<file path="src/rtl/muldiv_unit.sv">
// muldiv_unit: iterative 32-bit multiply/divide unit; define MULDIV_DIV_EN to build in the divider
module muldiv_unit (
  input  logic        clk,
  input  logic        reset,
  input  logic        in_valid,
  output logic        in_ready,
  input  logic [2:0]  funct3,
  input  logic [31:0] src_data0,
  input  logic [31:0] src_data1,
  input  logic [4:0]  dst_addr,
  output logic        out_valid,
  input  logic        out_ready,
  output logic        out_we,
  output logic [4:0]  out_dst_addr,
  output logic [31:0] out_data,
  output logic        out_illegal
);
`ifdef MULDIV_DIV_EN
  typedef enum logic [1:0] {IDLE, MUL, DIV, DONE} state_t;
`else
  typedef enum logic [1:0] {IDLE, MUL, DONE} state_t;
`endif
  state_t state;
  logic setup, neg, sa, sb;
  logic [4:0] cnt;
  logic [2:0] f;
  logic [63:0] x, acc, prod, mres;
  logic [31:0] y, ma, mb, mul_out;
  assign in_ready = state == IDLE;
  // operand signs/magnitudes and one shift-add multiply step with final sign fix
  always_comb begin
    sa = x[31] & (f == 3'd1 | f == 3'd2 | f == 3'd4 | f == 3'd6);
    sb = y[31] & (f == 3'd1 | f == 3'd4 | f == 3'd6);
    ma = sa ? -x[31:0] : x[31:0];
    mb = sb ? -y : y;
    prod = acc + (y[0] ? x : 64'd0);
    mres = neg ? -prod : prod;
    mul_out = f == 3'd0 ? mres[31:0] : mres[63:32];
  end
`ifdef MULDIV_DIV_EN
  logic neg_r, ge, ovf;
  logic [32:0] t, d;
  logic [31:0] q, r, div_out;
  // one restoring-division step on {remainder, dividend/quotient} held in acc
  always_comb begin
    ovf = (f == 3'd4 | f == 3'd6) & x[31:0] == 32'h8000_0000 & y == 32'hFFFF_FFFF;
    t = {acc[63:32], acc[31]};
    d = t - {1'b0, x[31:0]};
    ge = t >= {1'b0, x[31:0]};
    r = ge ? d[31:0] : t[31:0];
    q = {acc[30:0], ge};
    div_out = f[1] ? (neg_r ? -r : r) : (neg ? -q : q);
  end
`endif
  // control FSM with registered result outputs
  always_ff @(posedge clk) begin
    if (reset) begin
      state <= IDLE;
      setup <= 1'b0;
      cnt <= 5'd0;
      f <= 3'd0;
      x <= 64'd0;
      y <= 32'd0;
      acc <= 64'd0;
      neg <= 1'b0;
`ifdef MULDIV_DIV_EN
      neg_r <= 1'b0;
`endif
      out_valid <= 1'b0;
      out_we <= 1'b0;
      out_dst_addr <= 5'd0;
      out_data <= 32'd0;
      out_illegal <= 1'b0;
    end else begin
      case (state)
        IDLE: if (in_valid) begin
          f <= funct3;
          x <= {32'd0, src_data0};
          y <= src_data1;
          out_dst_addr <= dst_addr;
          setup <= 1'b1;
          cnt <= 5'd0;
`ifdef MULDIV_DIV_EN
          state <= funct3[2] ? DIV : MUL;
`else
          state <= MUL;
`endif
        end
        MUL: if (setup) begin
          setup <= 1'b0;
          x <= {32'd0, ma};
          y <= mb;
          acc <= 64'd0;
          neg <= sa ^ sb;
`ifndef MULDIV_DIV_EN
          if (f[2]) begin
            state <= DONE;
            out_valid <= 1'b1;
            out_data <= 32'd0;
            out_illegal <= 1'b1;
            out_we <= 1'b0;
          end
`endif
        end else begin
          cnt <= cnt + 5'd1;
          acc <= prod;
          x <= x << 1;
          y <= y >> 1;
          if (cnt == 5'd31) begin
            state <= DONE;
            out_valid <= 1'b1;
            out_data <= mul_out;
            out_illegal <= 1'b0;
            out_we <= out_dst_addr != 5'd0;
          end
        end
`ifdef MULDIV_DIV_EN
        DIV: if (setup) begin
          if (y == 32'd0 || ovf) begin
            state <= DONE;
            out_valid <= 1'b1;
            out_illegal <= 1'b0;
            out_we <= out_dst_addr != 5'd0;
            out_data <= y == 32'd0 ? (f[1] ? x[31:0] : 32'hFFFF_FFFF) : (f[1] ? 32'd0 : 32'h8000_0000);
          end else begin
            setup <= 1'b0;
            x <= {32'd0, mb};
            acc <= {32'd0, ma};
            neg <= sa ^ sb;
            neg_r <= sa;
          end
        end else begin
          cnt <= cnt + 5'd1;
          acc <= {r, q};
          if (cnt == 5'd31) begin
            state <= DONE;
            out_valid <= 1'b1;
            out_data <= div_out;
            out_illegal <= 1'b0;
            out_we <= out_dst_addr != 5'd0;
          end
        end
`endif
        DONE: if (out_ready) begin
          state <= IDLE;
          out_valid <= 1'b0;
          out_we <= 1'b0;
        end
        default: state <= IDLE;
      endcase
    end
  end
endmodule
</file>
<file path="config.mk">
export PLATFORM = ihp-sg13g2
export DESIGN_NAME = muldiv_unit
export DESIGN_NICKNAME = d
export VERILOG_FILES = /design/src/rtl/muldiv_unit.sv
export SDC_FILE = /design/constraint.sdc
export NUM_CORES = 1
export LEC_CHECK = 0
export BUFFER_PORTS_ARGS = -buffer_cell sg13g2_buf_2
export CAP_MARGIN = 0
export CORE_MARGIN = 24
export CORE_UTILIZATION = 64
export DETAILED_ROUTE_END_ITERATION = 7
export PLACE_DENSITY = 0.88
export SYNTH_ARGS = -nofsm -noshare
export SYNTH_HDL_FRONTEND = slang
export SYNTH_SLANG_ARGS = --single-unit
</file>
<file path="constraint.sdc">
create_clock -name clk -period 3.8 [get_ports clk]
set_input_delay 0.38 -clock clk [delete_from_list [all_inputs] [get_ports clk]]
set_output_delay 0.38 -clock clk [all_outputs]
set_load 0.01 [all_outputs]
</file>
<file path="ihp-sg13g2_excerpts/config.mk">
# Excerpt of ihp-sg13g2/config.mk
# A value set with ?= is a default, which the design's own settings replace.
export DONT_USE_CELLS += \
sg13g2_lgcp_1 \
sg13g2_sighold \
sg13g2_slgcp_1 \
sg13g2_dfrbp_2
export IO_PLACER_V ?= Metal2
export IO_PLACER_H ?= Metal3
export CORE_MARGIN ?= 17.5
export PLACE_DENSITY ?= 0.65
export MIN_ROUTING_LAYER    ?= Metal2
export MAX_ROUTING_LAYER    ?= Metal5
</file>
<file path="ihp-sg13g2_excerpts/tech.lef">
# Excerpt of ihp-sg13g2/lef/sg13g2_tech.lef
LAYER Metal1
  TYPE ROUTING ;
  DIRECTION HORIZONTAL ;
  PITCH 0.42 ;
  WIDTH 0.16 ;
END Metal1
LAYER Metal2
  TYPE ROUTING ;
  DIRECTION VERTICAL ;
  PITCH 0.48 ;
  WIDTH 0.20 ;
END Metal2
LAYER Metal3
  TYPE ROUTING ;
  DIRECTION HORIZONTAL ;
  PITCH 0.42 ;
  WIDTH 0.20 ;
END Metal3
LAYER Metal4
  TYPE ROUTING ;
  DIRECTION VERTICAL ;
  PITCH 0.48 ;
  WIDTH 0.20 ;
END Metal4
LAYER Metal5
  TYPE ROUTING ;
  DIRECTION HORIZONTAL ;
  PITCH 0.42 ;
  WIDTH 0.20 ;
END Metal5
# Excerpt of ihp-sg13g2/lef/sg13g2_stdcell.lef
SITE CoreSite
  CLASS CORE ;
  SIZE 0.48 BY 3.78 ;
END CoreSite
</file>
<file path="ihp-sg13g2_excerpts/setRC.tcl">
# Excerpt of ihp-sg13g2/setRC.tcl
# Resistance in kohm and capacitance in pF, per um of wire. Final timing uses extracted values instead.
set_layer_rc -layer Metal2 -resistance 2.53519E-03 -capacitance 1.69121E-04
set_layer_rc -layer Metal3 -resistance 1.54329E-03 -capacitance 1.82832E-04
set_layer_rc -layer Metal4 -resistance 6.31424E-04 -capacitance 1.66454E-04
set_layer_rc -layer Metal5 -resistance 6.84051E-04 -capacitance 8.57431E-05
set_wire_rc -signal -resistance 2.07259E-03 -capacitance 1.73072E-04
set_wire_rc -clock -resistance 2.48603E-03 -capacitance 1.44812E-04
</file>
<file path="ihp-sg13g2_excerpts/cells.lib">
/* An excerpt, not the whole library; the values are those that the flow read. Cells: for some kinds
   of gate, the type with the most instances after synthesis (run 1). Some cells of the worst setup
   path after synthesis (run 1) are included. Delay tables are given for some arcs of that path. Of
   an arc's conditions, only those that set its delay on the path are kept. The other tables are
   samples, cut to their first index points. Other cells, attributes and tables are omitted. */
/* ihp-sg13g2/lib/sg13g2_stdcell_typ_1p20V_25C.lib */
library (sg13g2_stdcell_typ_1p20V_25C) {
  delay_model : table_lookup;
  capacitive_load_unit (1,pf);
  leakage_power_unit : "1pW";
  time_unit : "1ns";
  voltage_unit : "1V";
  nom_temperature : 25;
  nom_voltage : 1.2;
  operating_conditions (sg13g2_stdcell_typ_1p20V_25C) {
    process : 1;
    temperature : 25;
    voltage : 1.2;
  }
  power_lut_template (POWER_7x7ds1) {
    variable_1 : input_transition_time;
    variable_2 : total_output_net_capacitance;
  }
  lu_table_template (TIMING_DELAY_7x7ds1) {
    variable_1 : input_net_transition;
    variable_2 : total_output_net_capacitance;
  }
  cell (sg13g2_buf_1) {
    area : 7.2576;
    cell_leakage_power : 110.317;
    pin (X) {
      direction : "output";
      function : "A";
      max_capacitance : 0.3;
      internal_power () {
        related_pin : "A";
        rise_power (POWER_7x7ds1) {
          index_1 ("0.0186, 0.0966, 0.174");
          index_2 ("0.001, 0.0234");
          values ( \
            "0.00571442, 0.00612442", \
            "0.00544305, 0.00577911", \
            "0.00548104, 0.00572757" \
          );
        }
      }
    }
    pin (A) {
      direction : "input";
      capacitance : 0.00226339;
    }
  }
  cell (sg13g2_buf_4) {
    area : 14.5152;
    pin (X) {
      direction : "output";
      function : "A";
      max_capacitance : 1.2;
      timing () {
        related_pin : "A";
        timing_sense : positive_unate;
        timing_type : combinational;
        cell_fall (TIMING_DELAY_7x7ds1) {
          index_1 ("0.0186, 0.0966, 0.174, 0.3294, 0.6408, 1.263, 2.5074");
          index_2 ("0.001, 0.0936, 0.156, 0.2592, 0.432, 0.72, 1.2");
          values ( \
            "0.0624446, 0.126646, 0.162059, 0.219971, 0.3164, 0.47678, 0.744084", \
            "0.0998451, 0.165055, 0.200625, 0.258456, 0.354944, 0.515315, 0.782426", \
            "0.124525, 0.191821, 0.227359, 0.285247, 0.381483, 0.541902, 0.809068", \
            "0.159644, 0.231784, 0.267445, 0.325087, 0.421314, 0.581694, 0.848629", \
            "0.206049, 0.287523, 0.324136, 0.381138, 0.476863, 0.636349, 0.903047", \
            "0.260422, 0.356317, 0.393672, 0.451581, 0.546171, 0.704788, 0.970741", \
            "0.316414, 0.433542, 0.476436, 0.536923, 0.632485, 0.792146, 1.05667" \
          );
        }
      }
    }
    pin (A) {
      direction : "input";
      capacitance : 0.00370215;
    }
  }
  cell (sg13g2_nand2_1) {
    area : 7.2576;
    cell_leakage_power : 81.2456;
    pin (Y) {
      direction : "output";
      function : "!(A*B)";
      max_capacitance : 0.3;
    }
    pin (A) {
      direction : "input";
      capacitance : 0.00288593;
    }
    pin (B) {
      direction : "input";
      capacitance : 0.00297812;
    }
  }
  cell (sg13g2_nand4_1) {
    area : 10.8864;
    pin (Y) {
      direction : "output";
      function : "!(A*B*C*D)";
      max_capacitance : 0.3;
      timing () {
        related_pin : "D";
        timing_sense : negative_unate;
        timing_type : combinational;
        cell_fall (TIMING_DELAY_7x7ds1) {
          index_1 ("0.0186, 0.0966, 0.174, 0.3294, 0.6408, 1.263, 2.5074");
          index_2 ("0.001, 0.0234, 0.039, 0.0648, 0.108, 0.18, 0.3");
          values ( \
            "0.0829563, 0.26089, 0.383439, 0.585524, 0.924268, 1.4886, 2.429", \
            "0.108794, 0.289985, 0.412895, 0.615797, 0.954387, 1.51909, 2.45905", \
            "0.1265, 0.313436, 0.436884, 0.639755, 0.978807, 1.54337, 2.48389", \
            "0.15249, 0.354015, 0.480567, 0.684932, 1.02435, 1.58912, 2.53059", \
            "0.187634, 0.422377, 0.557601, 0.77073, 1.11463, 1.68012, 2.62139", \
            "0.228723, 0.531543, 0.685669, 0.918641, 1.28188, 1.86062, 2.80524", \
            "0.284925, 0.693449, 0.885356, 1.15815, 1.56272, 2.18255, 3.1595" \
          );
        }
      }
    }
    pin (A) {
      direction : "input";
      capacitance : 0.00287103;
    }
    pin (B) {
      direction : "input";
      capacitance : 0.00301034;
    }
    pin (C) {
      direction : "input";
      capacitance : 0.00302907;
    }
    pin (D) {
      direction : "input";
      capacitance : 0.00299934;
    }
  }
  cell (sg13g2_nor2_1) {
    area : 7.2576;
    cell_leakage_power : 82.9235;
    pin (Y) {
      direction : "output";
      function : "!(A+B)";
      max_capacitance : 0.3;
      internal_power () {
        related_pin : "B";
        rise_power (POWER_7x7ds1) {
          index_1 ("0.0186, 0.0966");
          index_2 ("0.001, 0.0234");
          values ( \
            "0.00214703, 0.00254861", \
            "0.00206685, 0.00230515" \
          );
        }
      }
    }
    pin (A) {
      direction : "input";
      capacitance : 0.00304068;
    }
    pin (B) {
      direction : "input";
      capacitance : 0.00291906;
    }
  }
  cell (sg13g2_xnor2_1) {
    area : 14.5152;
    pin (Y) {
      direction : "output";
      function : "!(A^B)";
      max_capacitance : 0.3;
      timing () {
        related_pin : "B";
        timing_sense : positive_unate;
        timing_type : combinational;
        when : "A";
        cell_rise (TIMING_DELAY_7x7ds1) {
          index_1 ("0.0186, 0.0966, 0.174, 0.3294, 0.6408, 1.263, 2.5074");
          index_2 ("0.001, 0.0234, 0.039, 0.0648, 0.108, 0.18, 0.3");
          values ( \
            "0.0680719, 0.134896, 0.177704, 0.248856, 0.36832, 0.567506, 0.899342", \
            "0.100331, 0.168662, 0.211868, 0.283028, 0.402285, 0.601294, 0.933372", \
            "0.121679, 0.190904, 0.234317, 0.305513, 0.424818, 0.623668, 0.955764", \
            "0.151833, 0.223555, 0.266759, 0.337825, 0.457747, 0.656362, 0.988317", \
            "0.193827, 0.272249, 0.315637, 0.386263, 0.505466, 0.704191, 1.03646", \
            "0.248798, 0.339586, 0.384086, 0.45566, 0.573466, 0.77121, 1.1025", \
            "0.320612, 0.432492, 0.480335, 0.552726, 0.672576, 0.87284, 1.20327" \
          );
        }
      }
    }
    pin (A) {
      direction : "input";
      capacitance : 0.00562179;
    }
    pin (B) {
      direction : "input";
      capacitance : 0.00508831;
    }
  }
}
</file>
# Word level (Yosys, flattened, before mapping)
# Index checks and enable logic that the tools add are counted.
# word_totals
regBits,212
input_bits,76
out_inout_bits,41
wordCells,94
# classes
n_addsub,5
n_eq_ne,15
muxes,37
n_bitwise,8
n_reduce_logical,15
# ops
op,count
$mux W64,5
$mux W32,8
$pmux W64 S2,1
$add A64 B64 Y64,1
$neg A32 Y32,2
$neg A64 Y64,1
$pmux W32 S2,1
$ne A3 B3 Y1 const B,4
$reduce_and A3 Y1,4
$mux W1,10
$mux W2,5
$mux W5,2
$pmux W5 S2,1
$reduce_and A4 Y1,2
$eq A3 B3 Y1 const B,2
$ne A2 B2 Y1 const B,3
$pmux W1 S2,3
$pmux W2 S3,1
$reduce_and A2 Y1,3
$reduce_bool A2 Y1,3
$add A5 B1 Y5 const B,1
$eq A5 B5 Y1 const B,1
$or A1 B1 Y1,5
$reduce_bool A5 Y1,1
other kinds (9),10

# Longest topological paths before layout
# Gate-level depths: netlist (run 1).
# depth
ltp_word,8
ltp_mapped,26
ltp_nobuf,16

# Least setup slack after synthesis (run 1)
# Ideal clock, no wire load.
# synth_path
path_type,reg-to-reg
startpoint,reg x[1]
endpoint,reg out_data[31]
setup_ps,117
t_arrival_ps,2904
required_time_ps,3683
setup_slack_ps,780
stages_incl_launch_ff,26
n_path_buf,9
synth_period_minus_slack_ps,3020
cell_sequence,dfrbpq_1 > buf_8 > a22oi_1 > buf_2 > o21ai_1 > buf_2 > a21o_1 > buf_2 > a22oi_1 > buf_2 > o21ai_1 > xnor2_1 > buf_1 > nor4_2 > nand3_1 > nor4_2 > buf_8 > nand3_1 > buf_4 > nor4_2 > and4_1 > nand4_1 > buf_2 > o21ai_1 > xnor2_1 > a21o_1
# synth_via
elab_chain_len,7
# synth_rtl
item,line_no,rtl
start: declaration,27,"logic [63:0] x, acc, prod, mres;"
start signal: assignment,78,"x <= {32'd0, src_data0};"
start signal: assignment,91,"x <= {32'd0, ma};"
start signal: assignment,107,x <= x << 1;
$mux W64 *,36,prod = acc + (y[0] ? x : 64'd0);
$add A64 B64 Y64 *,36,
$neg A64 Y64,37,mres = neg ? -prod : prod;
$mux W64 *,37,
$mux W32 *,38,mul_out = f == 3'd0 ? mres[31:0] : mres[63:32];
$mux W32 *,109,if (cnt == 5'd31) begin
$mux W32 *,89,MUL: if (setup) begin
end signal: assignment,112,out_data <= mul_out;
end: declaration,15,"output logic [31:0] out_data,"
# Mark *: on every way between the ends. The rest lies on a longest branch, timed or not. The select of a mux whose other input is x is not followed.
# A chain may end at the register's enable or synchronous reset.

# Worst setup path in the final report (run 1)
# layout_path
startpoint,reg acc[0]
endpoint,reg out_data[31]
# layout_via
elab_chain_len,6
# layout_rtl
item,line_no,rtl
start: declaration,27,
start signal: assignment,106,acc <= prod;
$add A64 B64 Y64 *,36,
$neg A64 Y64,37,
$mux W64 *,37,
$mux W32 *,38,
$mux W32 *,109,
$mux W32 *,89,
# Marks and branches as above.

# Cells and area after synthesis (run 1), for the excerpt's cell types
# synth_cells_by_type
cell,count,total_area_um2
nor2_1,373,2707.1
buf_1,358,2598.2
nand2_1,335,2431.3
xnor2_1,87,1262.8
nand4_1,42,457.2
buf_4,14,203.2
other types (33),1955,28203.1
all cells,3164,37862.9

# Worst setup path after synthesis (run 1), arc by arc
# Ideal clock, no wire load.
# synth_path_start
path_type,reg-to-reg
launch_clock_arrival_ns,0.0000
# synth_arcs
cell,arc,edge_in_out,input_slew_ns,output_load_pF,cell_delay_ns
dfrbpq_1,CLK to Q,rise to rise,0.0000,0.0087,0.1698
buf_8,A to X,rise to rise,0.0467,0.0374,0.0838
a22oi_1,B1 to Y,rise to fall,0.0331,0.0026,0.0508
buf_2,A to X,fall to fall,0.0434,0.0171,0.0944
o21ai_1,A2 to Y,fall to rise,0.0397,0.0027,0.0783
buf_2,A to X,rise to rise,0.0663,0.0201,0.1085
a21o_1,A2 to X,rise to rise,0.0536,0.0027,0.1048
buf_2,A to X,rise to rise,0.0282,0.0146,0.0816
a22oi_1,A1 to Y,rise to fall,0.0418,0.0026,0.0608
buf_2,A to X,fall to fall,0.0713,0.0140,0.1032
o21ai_1,A2 to Y,fall to rise,0.0360,0.0051,0.0943
xnor2_1,B to Y,rise to fall,0.0889,0.0022,0.0708
[2 not listed],n/a,n/a,n/a,n/a,n/a
nand3_1,A to Y,rise to fall,0.1947,0.0120,0.1726
nor4_2,A to Y,fall to rise,0.1455,0.0087,0.1939
buf_8,A to X,rise to rise,0.1459,0.0237,0.1185
nand3_1,A to Y,rise to fall,0.0312,0.0036,0.0638
buf_4,A to X,fall to fall,0.0651,0.0149,0.0944
nor4_2,A to Y,fall to rise,0.0280,0.0062,0.1456
and4_1,A to X,rise to rise,0.1177,0.0062,0.1701
nand4_1,D to Y,rise to fall,0.0528,0.0026,0.1069
buf_2,A to X,fall to fall,0.0719,0.0119,0.1007
o21ai_1,A1 to Y,fall to rise,0.0331,0.0051,0.1010
xnor2_1,B to Y,rise to rise,0.0932,0.0028,0.1046
a21o_1,A2 to X,rise to rise,0.0660,0.0014,0.1062
# synth_capture
t_arrival_ns,2.9035
required_time_ns,3.6834
setup_slack_ns,0.7799

==> results.ini, run 1 <==
[layout]
antenna_cells = 0
areaGrowthSynthToFinish_pct = 8.75
layout-drive-gt1-share = 0.0580
final_util = 0.712
fin_nets = 3543

[worst_setup_path]
path_buf_inv = 2
cp.required_ns = 4.00
critical_path.top_delay_family = compound AO/OA/AOI/OAI gates
crit_arrival_ns = 3.89
critPathKind = flip-flop to flip-flop
slowest_stage = nor4_1
path_max_fanout = 8
crit_path_max_incr_delay_ns = 0.27
critPathCaptureType = flip-flop
r2r_cells = 18
cp_cell_sequence = a22oi_1 -> o21ai_1 -> a22oi_1 -> nor3_2 -> o21ai_1 -> buf_1 -> a221oi_1 -> nor2_1 -> mux2_1 -> nor4_1 -> nand3_1 -> nor4_2 -> buf_2 -> and4_1 -> nand4_1 -> o21ai_1 -> xnor2_1 -> a21o_1
cp_common_cell = o21ai_1
cp_num_cells = 18
critPathLaunchType = flip-flop

[placement]
portBuffers = 116
gp_congestion = 0.592
place_hpwl_um = 75500

[sta]
fin_crit_sh = 0.972
setup_violations = 0
tightest_slew_ns = 0.528
period_minus_slack_ns = 3.69
drv_fanout = 0
skew_ns = 0.0132
slew_headroom = 0.790
hold_viol = 0
slew_violations = 0
fmax_ghz = 0.271
tns_ns = 0

[drt]
ant_nets = 0
wl_metal2_um = 43000
num_vias = 24357
firstDrtPassIters = 5
metal3_length_um = 39700
wl_metal4_um = 11300
wire_per_inst_um = 27.2
drc = 0
wl_um = 94300
vias_per_cell = 7.03
drt_iter0_markers = 2642

[die]
die_h_um = 291
fp.coreArea_sq_um = 57800
start_util = 0.655
die_w_um = 291
well_tap_count = 0
row_count = 63
die_area_sq_um = 84800
pin_count = 117

[clocking]
hold_buffers = 0
cts_tree = done
cts_buffers = 32
clockRootBuffer = buf_8
clk_path_buf_depth = 3
clkTransAtPathRegs_ns = 0.03
clkSinkCount = 212
htreeDepth = 2
insertion_delay_ns = 0.31

[worst_hold_path]
hold_class = input pin to flip-flop
holdPathStages = 3

[yosys]
ys_seq_elements = 212
synth_area_per_cell_sq_um = 12.0
ys_types = 39
ys_seq_area_frac = 0.274
yosysWarnings = 1
syn-cell-area_sq_um = 37900
netlist_instances = 3164

[grt]
grt_pass1_wl_um = 146000
grt_max_degree = 9
antenna_found_initial = 0
grt_pass1_vias = 21957
groute.usage.overall = 0.140
overflow = 0

[status]
status = finished, final reports clean

[pwr]
vdd_drop_max_uv = 4480
p_per_area_nw_per_um2 = 151
p_leak_nw = 1250

[flow_run]
maxCapViolations = 0

path summary, 6_finish.rpt:
check,to,slack [ns],start
setup reg to reg,out_data[31]$_SDFFE_PP0P_,0.11,acc[0]$_SDFFE_PP0P_
hold reg to reg,out_data[7]$_SDFFE_PP0P_,0.28,out_data[7]$_SDFFE_PP0P_
setup / recovery,out_data[31]$_SDFFE_PP0P_,0.11,acc[0]$_SDFFE_PP0P_
hold / removal,out_dst_addr[2]$_SDFFE_PP0P_,0.24,dst_addr[2]
logic make-up after synthesis:
logic type	synth area share
and+or+nand+nor	0.306
AOI/OAI and AO/OA	0.239
buffers and inverters	0.110
DFF	0.274
xor gates and xnor gates	0.0583
muxes	0.0130
other	0.000192
routing by layer:
metal   global-route usage  part of all wire
Metal5            0.000567            0.0029
Metal4              0.0149              0.12
Metal3               0.207              0.42
Metal2               0.356              0.46
cells in the mapped netlist:
master,n,share of area
and3_2,2,0.00067
or4_1,19,0.0073
buf_1,358,0.069
nand4_1,42,0.012
nor2_1,373,0.071
mux4_1,2,0.0020
tiehi,1,0.00019
o21ai_1,330,0.079
or2_1,42,0.010
buf_4,14,0.0054
nor4_1,35,0.010
a21oi_1,195,0.047
nor2_2,2,0.00058
mux2_1,23,0.011
a22oi_1,239,0.068
inv_1,99,0.014
buf_8,10,0.0062
buf_2,63,0.015
nand2_1,335,0.064
or3_1,20,0.0067
and2_1,80,0.019
and3_1,28,0.0094
dfrbpq_1,212,0.27
nand3_1,113,0.027
a21oi_2,1,0.00038
nor2b_2,1,0.00034
nand3b_1,23,0.0077
a221oi_1,70,0.027
inv_2,1,0.00019
xor2_1,65,0.025
and4_1,9,0.0035
nor3_2,5,0.0022
nand2_2,3,0.00086
nor4_2,6,0.0035
nor2b_1,81,0.019
nand2b_1,47,0.011
nor3_1,77,0.018
a21o_1,51,0.017
xnor2_1,87,0.033
final cells by class:
type                    instances  area [sq um]
clock buffers                  33          1390
inverters                     100           546
repair buffers                503          3930
fillers                      2800         16700
flip-flops and latches        212         10400
multi-input cells            2406         23400
tie cells                     212          1540
clock inverters                 1          10.9
worst register-to-register path, stage delays in order (launching register included):
cell and delay (ns):
dfrbpq_1 0.24, a22oi_1 0.24, o21ai_1 0.17, a22oi_1 0.25, nor3_2 0.10, o21ai_1 0.21, buf_1 0.21, a221oi_1 0.16
nor2_1 0.16, mux2_1 0.22, nor4_1 0.27, nand3_1 0.25, nor4_2 0.12, buf_2 0.14, and4_1 0.19, nand4_1 0.22
o21ai_1 0.19, xnor2_1 0.12, a21o_1 0.12
stage by stage:
step	setup slack, ns	power, mW	std cells	hold slack (ns)	area [sq um]
after global routing	-0.0801	6.40	3467	0.208	41200
after global placement	0.0903	4.26	3414	0.273	39600
final	0.108	6.21	3467	0.244	41200
after CTS	0.0143	6.16	3448	0.209	41000
after floorplan	0.780	4.06	3375	0.262	39400
after detailed placement	0.0304	4.31	3414	0.273	39600
registers in the layout (all words and copies together) (netlist names):
name          cells
out_we            1
state             2
x                64
f                 3
y                32
out_valid         1
out_illegal       1
setup             1
neg               1
out_data         32
acc              64
out_dst_addr      5
cnt               5
cells in the final DEF (no fill, tap or decap), types with 28 or more instances in the layout:
| master | count |
|---|---|
| nor2_1 | 371 |
| buf_1 | 367 |
| nand2_1 | 333 |
| o21ai_1 | 330 |
| a22oi_1 | 239 |
| dfrbpq_1 | 212 |
| tiehi | 212 |
| a21oi_1 | 194 |
| buf_2 | 133 |
| nand3_1 | 113 |
| inv_1 | 99 |
| xnor2_1 | 87 |
| nor2b_1 | 81 |
| and2_1 | 80 |
| nor3_1 | 76 |
| a221oi_1 | 70 |
| xor2_1 | 65 |
| a21o_1 | 51 |
| nand2b_1 | 47 |
| or2_1 | 42 |
| nand4_1 | 42 |
| nor4_1 | 32 |
| and3_1 | 28 |
| buf_16 | 28 |
where the power goes:
group          switching (mW)  internal, mW
clock                   0.697          1.16
combinational           0.754         0.398
sequential             0.0745          3.12
repair_timing:
item | in CTS | in global routing
setup buffers | 0 | 19
gates resized for setup | 1 | 15
pin swaps | 0 | 15
setup endpoints to repair | 1 | 20
(Power assumes the default switching activity.)
==> run 2: changes to the inputs <==
--- a/config.mk
+++ b/config.mk
@@ -8,9 +8,9 @@
 export BUFFER_PORTS_ARGS = -buffer_cell sg13g2_buf_2
 export CAP_MARGIN = 0
 export CORE_MARGIN = 24
-export CORE_UTILIZATION = 64
+export CORE_UTILIZATION = 65
 export DETAILED_ROUTE_END_ITERATION = 7
-export PLACE_DENSITY = 0.88
+export PLACE_DENSITY = 0.89
 export SYNTH_ARGS = -nofsm -noshare
 export SYNTH_HDL_FRONTEND = slang
 export SYNTH_SLANG_ARGS = --single-unit
==> constraint.sdc (replaced) <==
create_clock -name clk -period 4.3 [get_ports clk]
set_input_delay 0.43 -clock clk [delete_from_list [all_inputs] [get_ports clk]]
set_output_delay 0.43 -clock clk [all_outputs]
set_load 0.01 [all_outputs]
==> results.ini, run 2 (same netlist as run 1, synthesis figures left out) <==
[status]
status = finished, final reports clean

[worst_setup_path]
path_max_fanout = 8
slowest_stage = o21ai_1
critical_path.top_delay_family = simple AND/OR/NAND/NOR gates
critPathKind = flip-flop to flip-flop
critPathLaunchType = flip-flop
r2r_start = y[0]$_SDFFE_PP0P_
critPathCaptureType = flip-flop
r2r_slack_ns = 0.24
crit_arrival_ns = 4.25
endpoint = out_data[18]$_SDFFE_PP0P_
r2r_cells = 21
rr_endpoint = out_data[18]$_SDFFE_PP0P_
crit_path_max_incr_delay_ns = 0.27
cp.required_ns = 4.49
cp_cell_sequence = buf_2 -> buf_1 -> buf_1 -> nand2_1 -> nor4_1 -> nor4_2 -> o21ai_1 -> nor4_1 -> a221oi_1 -> buf_2 -> a221oi_1 -> o21ai_1 -> or2_1 -> or4_1 -> nor4_2 -> buf_2 -> nand2_2 -> nor3_1 -> mux2_1 -> o21ai_1 -> a21oi_1
setup.worst_path.start = y[0]$_SDFFE_PP0P_
path_buf_inv = 5
cp_num_cells = 21

[pwr]
vdd_drop_max_uv = 14300
power.share.clock = 0.301
power.share.combinational = 0.184
seqPwrFrac = 0.515
p_switching_mw = 1.36
switching_share = 0.248
power.internal_mw = 4.13
p_leak_nw = 1260
p_per_area_nw_per_um2 = 135

[drt]
drt_iter0_markers = 2323
firstDrtPassIters = 5
wl_um = 95100
wire_per_inst_um = 27.9
vias_per_cell = 7.07
ant_nets = 0
drc = 0
num_vias = 24111

[sta]
skew_ns = 0.00994
grt_setup_unrepaired = yes
slew_violations = 0
whs_ns = 0.287
slew_headroom = 0.733
finalWorstSetupSlack_ns = 0.240
hold_viol = 0
period_minus_slack_ns = 4.06
fin_crit_sh = 0.944
drv_fanout = 0
fmax_ghz = 0.246
tightest_slew_ns = 0.671
setup_violations = 0
tns_ns = 0

[placement]
dp_slack_ns = 0.115
placed_area_sq_um = 39200
place_hpwl_um = 76000
gp_congestion = 0.575
portBuffers = 116

[clocking]
htreeDepth = 2
clockRootBuffer = buf_8
cts_buffers = 32
insertion_delay_ns = 0.32
cts_tree = done
clkSinkCount = 212
clk_path_buf_depth = 3
hold_buffers = 0
clkTransAtPathRegs_ns = 0.03

[layout]
reg_top3 = acc x64, x x64
final_util = 0.709
fin_nets = 3487
layout_common_cells = 373 x nor2_1, 335 x nand2_1, 330 x o21ai_1
layout-drive-gt1-share = 0.0528
antenna_cells = 0
areaGrowthSynthToFinish_pct = 7.41
fill_cells = 2763
final_common_cell = nor2_1
final_area_sq_um = 40700

[grt]
grt_pass1_wl_um = 147000
overflow = 0
groute.usage.overall = 0.143
antenna_found_initial = 0
grt_pass1_vias = 22105
grt_max_degree = 9

[die]
well_tap_count = 0
die_area_sq_um = 83700
die_w_um = 289
row_count = 63
die_h_um = 289
fp.coreArea_sq_um = 57400
start_util = 0.660
pin_count = 117

[worst_hold_path]
hold_class = input pin to flip-flop

[flow_run]
maxCapViolations = 0

## run 2: cell type report
| class | instances | area (sq um) | share of cell area |
|---|---|---|---|
| clock buffers | 33 | 1390 | 0.0341 |
| flip-flops and latches | 212 | 10400 | 0.255 |
| tie cells | 212 | 1540 | 0.0378 |
| repair buffers | 447 | 3470 | 0.0854 |
| clock inverters | 1 | 10.9 | 0.000268 |
| inverters | 100 | 546 | 0.0134 |
| multi-input cells | 2406 | 23300 | 0.574 |
## run 2: routing by layer
layer / share of wire / wire length (um) / track usage
Metal2: 0.45 / 43100 / 0.354
Metal3: 0.43 / 40700 / 0.217
Metal4: 0.11 / 10700 / 0.0164
Metal5: 0.0057 / 540 / 0
## run 2: stage by stage
step / instances / total power [mW]
after floorplan: 3375 / 3.59
after global placement: 3364 / 3.76
after detailed placement: 3364 / 3.81
after CTS: 3398 / 5.44
after global routing: 3411 / 5.65
final: 3411 / 5.49
## run 2: worst register-to-register path: stages (launching register included)
cell,delay [ns]
dfrbpq_1,0.24
buf_2,0.15
buf_1,0.15
buf_1,0.17
nand2_1,0.12
nor4_1,0.08
nor4_2,0.24
o21ai_1,0.22
nor4_1,0.19
a221oi_1,0.17
buf_2,0.13
a221oi_1,0.16
o21ai_1,0.27
or2_1,0.24
or4_1,0.25
nor4_2,0.27
buf_2,0.21
nand2_2,0.10
nor3_1,0.17
mux2_1,0.22
o21ai_1,0.11
a21oi_1,0.08
## run 2: power by group through the flow
stage                     registers, mW  clock network, mW  logic, mW
after floorplan                    2.80                  0      0.797
after global placement             2.84                  0      0.920
after detailed placement           2.85                  0      0.957
after CTS                          2.83               1.65      0.969
after global routing               2.83               1.72       1.10
final                              2.83               1.65       1.01
## run 2: worst min-delay path by stage
stage | start | endpoint | slack, ns | cells past startpoint
floorplan | state[1]$_SDFFE_PP0P_ | state[0]$_SDFFE_PP0P_ | 0.26 | 1
global placement | state[1]$_SDFFE_PP0P_ | state[0]$_SDFFE_PP0P_ | 0.28 | 1
detailed placement | state[1]$_SDFFE_PP0P_ | state[0]$_SDFFE_PP0P_ | 0.29 | 1
CTS | dst_addr[1] | out_dst_addr[1]$_SDFFE_PP0P_ | 0.25 | 3
global route | dst_addr[1] | out_dst_addr[1]$_SDFFE_PP0P_ | 0.26 | 3
finish | dst_addr[1] | out_dst_addr[1]$_SDFFE_PP0P_ | 0.29 | 3
## run 2: repair_timing
action / in CTS / in global routing
setup endpoints to repair: 0 / 15
resized for setup: 0 / 2
setup buffers: 0 / 13
